==> src/rtl/traffic_pkg.sv <==
// traffic_pkg: phase encodings and lamp patterns shared by the intersection controller
package traffic_pkg;
  typedef enum logic [2:0] {
    MAIN_GREEN  = 3'd0,
    MAIN_YELLOW = 3'd1,
    ALL_RED_A   = 3'd2,
    PED_WALK    = 3'd3,
    SIDE_GREEN  = 3'd4,
    SIDE_YELLOW = 3'd5,
    ALL_RED_B   = 3'd6,
    NIGHT_FLASH = 3'd7
  } phase_t;
  localparam logic [2:0] RYG_RED = 3'b100;
  localparam logic [2:0] RYG_YEL = 3'b010;
  localparam logic [2:0] RYG_GRN = 3'b001;
  localparam logic [2:0] RYG_OFF = 3'b000;
endpackage

==> src/rtl/traffic_ctrl_2way_phase_timer.sv <==
// phase_timer: loadable down-counter that parks at zero and flags it
module phase_timer #(
  parameter int TMR_W = 8,
  parameter logic [TMR_W-1:0] RST_VAL = '0
) (
  input  logic             clk,
  input  logic             rst_n,
  input  logic             load,
  input  logic [TMR_W-1:0] load_val,
  output logic             zero
);
  logic [TMR_W-1:0] cnt;
  // reload on phase entry, otherwise count down and stay at zero
  always_ff @(posedge clk or negedge rst_n)
    if (!rst_n) cnt <= RST_VAL;
    else cnt <= load ? load_val : zero ? cnt : cnt - 1'b1;
  assign zero = cnt == '0;
endmodule

==> src/rtl/traffic_ctrl_2way.sv <==
// traffic_ctrl_2way: two-road intersection controller with side-car and pedestrian requests; NIGHT_FLASH_EN adds night flashing
module traffic_ctrl_2way
  import traffic_pkg::*;
#(
  parameter int T_GREEN_MAIN = 16,
  parameter int T_GREEN_SIDE = 8,
  parameter int T_YELLOW     = 4,
  parameter int T_ALL_RED    = 2,
  parameter int T_WALK       = 6,
  parameter int T_FLASH      = 4,
  parameter int TMR_W        = 8
) (
  input  logic       clk,
  input  logic       rst_n,
  input  logic       side_car,
  input  logic       ped_req,
  input  logic       night_mode,
  output logic [2:0] main_light,
  output logic [2:0] side_light,
  output logic       walk,
  output logic [2:0] phase
);
  phase_t state, nxt;
  logic side_pend, ped_pend, tmr_zero, tmr_load, night_go, lit_nxt;
  logic [2:0] main_nxt, side_nxt;
  logic [TMR_W-1:0] load_val;

  function automatic logic [TMR_W-1:0] dur(input phase_t p);
    case (p)
      MAIN_GREEN:              return TMR_W'(T_GREEN_MAIN - 1);
      MAIN_YELLOW, SIDE_YELLOW: return TMR_W'(T_YELLOW - 1);
      PED_WALK:                return TMR_W'(T_WALK - 1);
      SIDE_GREEN:              return TMR_W'(T_GREEN_SIDE - 1);
      NIGHT_FLASH:             return TMR_W'(T_FLASH - 1);
      default:                 return TMR_W'(T_ALL_RED - 1);
    endcase
  endfunction

`ifdef NIGHT_FLASH_EN
  logic lit;
  assign night_go = night_mode;
  assign lit_nxt = (state != NIGHT_FLASH) | (tmr_zero ? ~lit : lit);
  // flash half-period phase: starts lit on entry, flips each time the timer expires
  always_ff @(posedge clk or negedge rst_n)
    if (!rst_n) lit <= 1'b1;
    else lit <= lit_nxt;
`else
  logic unused_night;
  assign night_go = 1'b0;
  assign lit_nxt = 1'b1;
  assign unused_night = night_mode;
`endif

  // next phase from timer expiry and latched requests, then lamps for that phase
  always_comb begin
    nxt = state;
    main_nxt = RYG_RED;
    side_nxt = RYG_RED;
    case (state)
      MAIN_GREEN:  if (tmr_zero) nxt = night_go ? NIGHT_FLASH : (side_pend | ped_pend) ? MAIN_YELLOW : MAIN_GREEN;
      MAIN_YELLOW: if (tmr_zero) nxt = ALL_RED_A;
      ALL_RED_A:   if (tmr_zero) nxt = ped_pend ? PED_WALK : SIDE_GREEN;
      PED_WALK:    if (tmr_zero) nxt = side_pend ? SIDE_GREEN : ALL_RED_B;
      SIDE_GREEN:  if (tmr_zero) nxt = SIDE_YELLOW;
      SIDE_YELLOW: if (tmr_zero) nxt = ALL_RED_B;
      ALL_RED_B:   if (tmr_zero) nxt = MAIN_GREEN;
`ifdef NIGHT_FLASH_EN
      NIGHT_FLASH: nxt = night_go ? NIGHT_FLASH : ALL_RED_B;
`endif
      default:     nxt = ALL_RED_B;
    endcase
    case (nxt)
      MAIN_GREEN:  main_nxt = RYG_GRN;
      MAIN_YELLOW: main_nxt = RYG_YEL;
      SIDE_GREEN:  side_nxt = RYG_GRN;
      SIDE_YELLOW: side_nxt = RYG_YEL;
      NIGHT_FLASH: begin
        main_nxt = lit_nxt ? RYG_YEL : RYG_OFF;
        side_nxt = lit_nxt ? RYG_RED : RYG_OFF;
      end
      default: ;
    endcase
  end

  assign tmr_load = (nxt != state) | (state == NIGHT_FLASH & tmr_zero);
  assign load_val = dur(nxt);

  phase_timer #(
    .TMR_W(TMR_W),
    .RST_VAL(TMR_W'(T_GREEN_MAIN - 1))
  ) u_tmr (
    .clk(clk),
    .rst_n(rst_n),
    .load(tmr_load),
    .load_val(load_val),
    .zero(tmr_zero)
  );

  // phase, request latches and lamps advance together; serving a request clears it
  always_ff @(posedge clk or negedge rst_n)
    if (!rst_n) begin
      state <= MAIN_GREEN;
      side_pend <= 1'b0;
      ped_pend <= 1'b0;
      main_light <= RYG_GRN;
      side_light <= RYG_RED;
      walk <= 1'b0;
    end else begin
      state <= nxt;
      side_pend <= (nxt == SIDE_GREEN && state != SIDE_GREEN) ? 1'b0 :
                   (side_car && state != SIDE_GREEN && state != SIDE_YELLOW) ? 1'b1 : side_pend;
      ped_pend <= (nxt == PED_WALK && state != PED_WALK) ? 1'b0 :
                  (ped_req && state != PED_WALK) ? 1'b1 : ped_pend;
      main_light <= main_nxt;
      side_light <= side_nxt;
      walk <= nxt == PED_WALK;
    end

  assign phase = state;
endmodule

==> config.mk <==
export PLATFORM = asap7
export DESIGN_NAME = traffic_ctrl_2way
export DESIGN_NICKNAME = d
export VERILOG_FILES = /design/src/rtl/traffic_pkg.sv /design/src/rtl/traffic_ctrl_2way_phase_timer.sv /design/src/rtl/traffic_ctrl_2way.sv
export SDC_FILE = /design/constraint.sdc
export NUM_CORES = 1
export LEC_CHECK = 0
export ABC_AREA = 1
export BUFFER_PORTS_ARGS = -buffer_cell BUFx2_ASAP7_75t_R
export CORE_ASPECT_RATIO = 0.75
export CORE_MARGIN = 0.5
export CORE_UTILIZATION = 30
export CORNER = BC
export DETAILED_ROUTE_END_ITERATION = 10
export GPL_TIMING_DRIVEN = 0
export HOLD_SLACK_MARGIN = 12.0
export SETUP_SLACK_MARGIN = 15.0
export SLEW_MARGIN = 10
export SYNTH_ARGS = -nofsm -noshare
export SYNTH_HDL_FRONTEND = slang
export SYNTH_SLANG_ARGS = --single-unit
==> constraint.sdc <==
# times in ps, capacitances in fF
create_clock -name clk -period 190 [get_ports clk]
set_input_delay 19 -clock clk [delete_from_list [all_inputs] [get_ports clk]]
set_output_delay 19 -clock clk [all_outputs]
set_load 3 [all_outputs]
==> results of run 1 <==
## sequential cells by signal, summed over array words and instances (netlist names)
register	cells
main_light	3
ped_pend	1
u_tmr.cnt	8
phase	3
side_pend	1
side_light	3
walk	1
## synthesized netlist by cell type
master / instances
DFFASRHQNx1_ASAP7_75t_R: 20
INVx2_ASAP7_75t_R: 5
NAND3x1_ASAP7_75t_R: 1
OA21x2_ASAP7_75t_R: 8
XOR2x2_ASAP7_75t_R: 2
AOI211x1_ASAP7_75t_R: 2
BUFx3_ASAP7_75t_R: 1
NAND2x1_ASAP7_75t_R: 17
BUFx6f_ASAP7_75t_R: 1
NOR2x1_ASAP7_75t_R: 12
BUFx2_ASAP7_75t_R: 2
OA211x2_ASAP7_75t_R: 1
AND3x1_ASAP7_75t_R: 2
INVx1_ASAP7_75t_R: 17
NAND2x2_ASAP7_75t_R: 3
AND2x2_ASAP7_75t_R: 3
NOR2x2_ASAP7_75t_R: 3
OAI21x1_ASAP7_75t_R: 5
TIEHIx1_ASAP7_75t_R: 1
INVx3_ASAP7_75t_R: 1
OR2x2_ASAP7_75t_R: 1
AO21x1_ASAP7_75t_R: 4
NOR3x1_ASAP7_75t_R: 3
AOI21x1_ASAP7_75t_R: 5
## where the power goes
group          switching, mW  internal (mW)  total (mW)
Sequential            0.0270          0.222       0.249
Clock                 0.0518         0.0245      0.0764
Combinational          0.384          0.305       0.688
## worst paths after layout
| kind | start | cells after the start | endpoint | slack [ps] |
|---|---|---|---|---|
| max | u_tmr.cnt[0] | 10 | side_pend | -19 |
| min | side_car | 5 | side_pend | 15 |
| max reg2reg | u_tmr.cnt[0] | 10 | side_pend | -19 |
| min reg2reg | u_tmr.cnt[0] | 1 | u_tmr.cnt[0] | 52 |
| max in group asynchronous | rst_n | 5 | u_tmr.cnt[3] | 120 |
| min in group asynchronous | rst_n | 5 | u_tmr.cnt[0] | 23 |
## critical path, stage by stage, from the launching register on
cell and delay, ps:
DFFASRHQNx1_ASAP7_75t_R 55, NAND2x2_ASAP7_75t_R 16, NOR2x2_ASAP7_75t_R 11, NAND2x2_ASAP7_75t_R 11
BUFx6f_ASAP7_75t_R 17, NOR3x2_ASAP7_75t_R 9, OAI21x1_ASAP7_75t_R 16, AOI21x1_ASAP7_75t_R 22
NAND2x2_ASAP7_75t_R 17, NOR2x2_ASAP7_75t_R 10, AOI21x1_ASAP7_75t_R 9
## what timing repair did
action                                 in CTS  in global routing
gates resized for setup                     7                  2
endpoints found under the hold margin      22                  0
hold buffers                                7                  0
setup endpoints to repair                  18                 19
setup buffers                              18                  3
pin swaps                                  12                  6
## area by class of cell
cell class,instances,area (um2)
timing repair buffer,41,3.38
multi-input combinational,72,8.06
clock inverter,1,0.0729
fill,279,30.2
inverter,23,1.14
tap,46,1.34
clock buffer,3,0.219
sequential,20,7.58
tie,20,0.875
buffer,4,0.452
## per-layer routing
| layer | GRT usage | part of all wire | routed length (um) |
|---|---|---|---|
| M2 | 0.135 | 0.42 | 115 |
| M3 | 0.107 | 0.48 | 133 |
| M4 | 0.0159 | 0.069 | 19 |
| M5 | 0.0100 | 0.025 | 7 |
| M6 | 0 | 0 | 0 |
| M7 | 0 | 0 | 0 |
## cell families (layout without fill, tap and decap cells)
kind of cell,count (synthesis),after routing,synth area share
AND/OR/NAND/NOR,45,45,0.272
AO/OA/AOI/OAI,25,25,0.167
XOR/XNOR,2,2,0.0191
buffers and inverters,27,72,0.0885
flip-flops,20,20,0.451
other,1,20,0.00260
## metrics by stage
step                cell area (um2)  worst slack (ps)  hold slack (ps)  total power, mW
global route                   23.1             -26.8             13.5             1.06
global placement               20.0             -31.6             30.8            0.809
CTS                            22.7             -21.6             13.4             1.00
detailed placement             20.0             -34.1             30.3            0.816
floorplan                      17.7             -20.0            -6.79            0.734
finish                         23.1             -18.6             14.7             1.01
==> impl_results.rst, run 1 <==
.. list-table::
   :header-rows: 1

   * - Metric
     - Value
   * - Endpoint class of the critical path
     - flop
   * - Maximum fanout encountered on the critical timing path
     - 6
   * - H-Tree Depth
     - 1
   * - Worst max-slew margin expressed relative to the limit
     - 0.810
   * - Worst Setup Slack, final
     - -18.6 ps
   * - Area Growth Syn to Fin
     - 37.6%
   * - Maximum VDD drop
     - approximately 0.014 V
   * - Detailed-route DRC error count
     - 0
   * - Status
     - finished with violations
   * - Total CTS buffers
     - 3
   * - Pwr/cell area
     - ~44000 nW/um2
   * - Floorplan die height
     - ~7.5 um
   * - Remaining Overflow, GRT
     - 0
   * - Buffers added on ports
     - 13
   * - Worst-case clock buffer depth
     - 2
   * - Crit path launch type
     - flop
   * - Tcrit/Tclk final
     - 1.10
   * - Max cap viols
     - 0
   * - Data required, critical path
     - ~210 ps
   * - Routed wire per std cell
     - 1.20 um
   * - TritonCTS clock tree
     - done
   * - Detailed placer's ending HPWL
     - about 190 um
   * - Failing checks
     - setup timing
   * - Cell types occupying the most area after synthesis
     - DFFASRHQNx1_ASAP7_75t_R (45%), NAND2x1_ASAP7_75t_R (8.8%), NOR2x1_ASAP7_75t_R (6.2%)
   * - Worst Tran Pin Value
     - slightly above 60 ps
   * - Mean cell area of the mapped netlist
     - 0.140 um2
   * - Yosys reg bits
     - 20
   * - Post-synth design cell area
     - between 15 and 20 um2
   * - Width of the chip
     - a little under 10 um
   * - Arrival time worst endpoint
     - about 230 ps
   * - Standard-cell row count
     - 23
   * - NumNets Final
     - 190
   * - Total of endpoints with negative setup slack in the final report
     - 17
   * - Gp weighted congestion
     - roughly 0.47
   * - Insertion delay of the later-clocked pin in the worst-skew pair
     - 35 ps
   * - Sequential element share of the synthesized area
     - 0.451
   * - Post-detailed-route via-to-cell ratio
     - about 5.0
   * - Fraction of final layout cells sized beyond drive strength 1
     - 0.446
   * - Worst min-delay path category
     - primary input to flop
   * - Initial standard-cell utilization of the core
     - 0.315
   * - CTS sink count
     - 20
   * - Cell count after placement
     - between 150 and 200
   * - Count of different cell masters after synthesis
     - 24
   * - I/O Pins
     - 15
   * - Gr usage total
     - 0.0551
   * - Die ar.
     - 72.1 um2
   * - Clock Tree Root
     - BUFx2_ASAP7_75t_R
   * - Clock period minus worst slack
     - 209 ps
   * - Cells after synthesis
     - 120
   * - Area of the core
     - ~53 um2
   * - Fin cells
     - 230
   * - Number of global-route vias before repair
     - approximately 1100
   * - Total negative slack for setup checks
     - -219 ps
   * - Clock-pin transition on the worst setup and hold timing paths
     - about 26 ps
   * - Pin count of the biggest net entering global routing
     - 18
   * - 1st-iter DRT viols
     - 5
   * - Dominant cell type by area after synthesis
     - DFFASRHQNx1_ASAP7_75t_R
   * - Start-to-end type of the worst setup path
     - flop to flop
   * - Fraction of post-synthesis cell area in the top cell type by area
     - 0.451
   * - DRT antenna net count
     - 0
   * - Diodes inserted
     - 0
   * - Detailed Routing Iterations Pass 1
     - 2
   * - FMAX
     - 4790 MHz
   * - First-pass GRT wire length
     - approximately 500 um
   * - Most used cells in the layout excluding fill and tap cells
     - BUFx2_ASAP7_75t_R (24), BUFx3_ASAP7_75t_R (20), DFFASRHQNx1_ASAP7_75t_R (20), TIEHIx1_ASAP7_75t_R (20), INVx1_ASAP7_75t_R (16)
   * - Synthesis warning total
     - 1
   * - Wire length reported by the detailed router
     - 276 um
   * - Total via count in the routed design
     - 1139
   * - Util after Layout
     - 0.434
   * - Hold violation total from the final report
     - 0
   * - LEAKAGE
     - approximately 13 nW
   * - Worst setup skew after layout
     - ~2.9 ps
   * - RSZ-0062 raised after global routing
     - yes
   * - Most common library cell in the layout ignoring fill and taps
     - BUFx2_ASAP7_75t_R
   * - Final count of pins violating max slew
     - 0
No activity file was read; power rests on OpenSTA's default activity.
==> run 2, diff against run 1 <==
Settings changed: MAX_ROUTING_LAYER set to M5, TNS_END_PERCENT set to 5.
==> run 2 against run 1 <==
Compared with the run above:
- the run still ends with setup timing unresolved
- count of clock-buffer cells in the layout stayed put
- worst setup slack worse by 2.0 ps
- combinational power is 7.7% lower
- non-clock buffer count is 11 lower
- first-iteration DRC count grew to 4.4 times the previous value
- critical path type unchanged
- highest routed layer unchanged
==> impl_results.rst, run 2 (same netlist as run 1, synthesis figures left out) <==
.. list-table::
   :header-rows: 1

   * - Metric
     - Value
   * - Insertion delay of the later-clocked pin in the worst-skew pair
     - roughly 34 ps
   * - Max cap viols
     - 0
   * - Diodes inserted
     - 0
   * - Start-to-end type of the worst setup path
     - flop to flop
   * - First-pass GRT wire length
     - 463 um
   * - Gate family responsible for the most delay along the worst path
     - simple AND/OR/NAND/NOR gates
   * - Clock Tree Root
     - BUFx2_ASAP7_75t_R
   * - Wire length reported by the detailed router
     - about 280 um
   * - Path depth of the worst reg2reg path
     - 11
   * - Floorplan die height
     - about 7.5 um
   * - Maximum VDD drop
     - 0.0119 V
   * - Post-detailed-route via-to-cell ratio
     - 5.11
   * - TritonCTS clock tree
     - done
   * - Data required, critical path
     - 221 ps
   * - Most common library cell in the layout ignoring fill and taps
     - BUFx2_ASAP7_75t_R
   * - Slowest cell on the critical path
     - DFFASRHQNx1_ASAP7_75t_R
   * - RSZ-0062 raised after global routing
     - yes
   * - Initial standard-cell utilization of the core
     - 0.315
   * - Routed wire per std cell
     - between 1 and 1.5 um
   * - FMAX
     - 4750 MHz
   * - 1st-iter DRT viols
     - 22
   * - CTS sink count
     - 20
   * - Status
     - finished with violations
   * - Detailed Routing Iterations Pass 1
     - 2
   * - Total CTS buffers
     - 3
   * - Gp weighted congestion
     - roughly 0.5
   * - Number of logic stages on the critical path including buffering
     - 11
   * - Gr usage total
     - 0.0669
   * - Endpoint class of the critical path
     - flop
   * - Worst-case clock buffer depth
     - 2
   * - M4 wirelength from detailed routing
     - 14 um
   * - Most used cells in the layout excluding fill and tap cells
     - BUFx2_ASAP7_75t_R (23), DFFASRHQNx1_ASAP7_75t_R (20), TIEHIx1_ASAP7_75t_R (20)
   * - Pwr/cell area
     - 43600 nW/um2
   * - Arrival time worst endpoint
     - around 240 ps
   * - Worst max-slew margin expressed relative to the limit
     - 0.841
   * - Total negative slack for setup checks
     - -230 ps
   * - Internal reg-to-reg setup slack
     - -21 ps
   * - Crit path launch type
     - flop
   * - Biggest register
     - u_tmr.cnt
   * - Die ar.
     - ~72 um2
   * - Tcrit/Tclk final
     - 1.11
   * - Series of cell instances along the critical path
     - NAND2x2 > NOR2x2 > NAND2x2 > BUFx6f > NOR3x2 > OAI21x1 > AOI21x1 > NOR2x2 > INVx3 > NAND2x2 > OAI21x1
   * - Worst Tran Pin Value
     - a little over 50 ps
   * - Critical path endpoint
     - u_tmr.cnt[1]
   * - H-Tree Depth
     - 1
   * - Width of the chip
     - slightly below 10 um
   * - Total of endpoints with negative setup slack in the final report
     - 15
   * - Standard-cell row count
     - 23
   * - Fraction of final layout cells sized beyond drive strength 1
     - 0.390
   * - Buffers added on ports
     - 13
   * - Area Growth Syn to Fin
     - 30.2%
   * - Routed M3 length
     - ~140 um
   * - Number of flip-flops under the largest register name
     - 8
   * - Worst Setup Slack, final
     - -20.6 ps
   * - Failing checks
     - setup timing
   * - Length of routed wiring on M2
     - ~110 um
   * - Cell count after placement
     - 198
   * - Total via count in the routed design
     - between 1000 and 1500
   * - Pin count of the biggest net entering global routing
     - 15
   * - Number of global-route vias before repair
     - 1067
   * - DRT antenna net count
     - 0
   * - Area of the core
     - 53.3 um2
   * - NumNets Final
     - about 180
   * - Clock period minus worst slack
     - around 210 ps
   * - Fin cells
     - between 200 and 250
   * - Hold violation total from the final report
     - 0
   * - Largest stage delay on the critical path
     - around 52 ps
   * - Clock-pin transition on the worst setup and hold timing paths
     - 25 ps
   * - Final count of pins violating max slew
     - 0
   * - Detailed placer's ending HPWL
     - about 200 um
   * - Hold Startpoint
     - side_car
   * - RR Startpoint
     - u_tmr.cnt[0]
   * - Remaining Overflow, GRT
     - 0
   * - LEAKAGE
     - around 11 nW
   * - Maximum fanout encountered on the critical timing path
     - 6
   * - Worst min-delay path category
     - primary input to flop
   * - I/O Pins
     - 15
   * - Critical path origin
     - u_tmr.cnt[0]
   * - Detailed-route DRC error count
     - 0
   * - Most frequent cell on the critical path
     - NAND2x2_ASAP7_75t_R
   * - Capturing point of the worst reg2reg path
     - u_tmr.cnt[1]
   * - Worst setup skew after layout
     - 2.78 ps
   * - Worst path buffer plus inverter count
     - 2
## run 2: area by class of cell
type | instances | area (um2)
tie cells | 20 | 0.875
well taps | 46 | 1.34
plain buffers | 4 | 0.394
clock buffers | 3 | 0.219
multi-input cells | 72 | 7.95
flip-flops and latches | 20 | 7.58
fillers | 278 | 31.4
inverters | 23 | 1.12
repair buffers | 30 | 2.41
## run 2: metal layers
layer / vias up / track usage / share of wire
M7: - / - / 0
M6: 0 / - / 0
M5: 0 / 0.0183 / 0.028
M4: 10 / 0.00705 / 0.050
M3: 35 / 0.107 / 0.51
M2: 619 / 0.117 / 0.40
M1: 449 / - / -
## run 2: worst reg2reg max path: cells and delay by family (launching register included)
| kind | cells | stage delay [ps] |
|---|---|---|
| DFF | 1 | 52 |
| buffers and inverters | 2 | 31 |
| and+or+nand+nor | 6 | 83 |
| AOI/OAI and AO/OA | 3 | 41 |
## run 2: how the worst min path moves through the flow
stage | to | depth (start not counted)
detailed placement | u_tmr.cnt[7] | 1
global route | side_pend | 5
finish | side_pend | 5
global placement | u_tmr.cnt[7] | 1
floorplan | main_light[0] | 0
CTS | side_pend | 5
## run 2: stage by stage
step | power [mW] | util | setup WS (ps) | hold WS [ps] | cell area [um2]
final | 0.954 | 0.410 | -20.6 | 15.5 | 21.9
after CTS | 0.951 | 0.409 | -20.8 | 15.3 | 21.8
after global placement | 0.803 | 0.374 | -31.3 | 30.7 | 19.9
after detailed placement | 0.812 | 0.374 | -35.2 | 30.4 | 19.9
after global routing | 0.987 | 0.410 | -29.7 | 14.3 | 21.9
after floorplan | 0.728 | - | -20.3 | -6.79 | 17.6
## run 2: power by group
| group | switching (mW) | internal, mW |
|---|---|---|
| Sequential | 0.0277 | 0.223 |
| Clock | 0.0472 | 0.0217 |
| Combinational | 0.374 | 0.261 |
| Total | 0.449 | 0.505 |
## run 2: what timing repair did
item                                    in CTS  in global routing
endpoints found under the setup margin      18                 18
gates resized for setup                      8                  0
hold endpoints to repair                    22                  0
gates cloned                                 0                  0
hold buffers                                 6                  0
pin swaps                                   11                  3
setup buffers                               10                  1
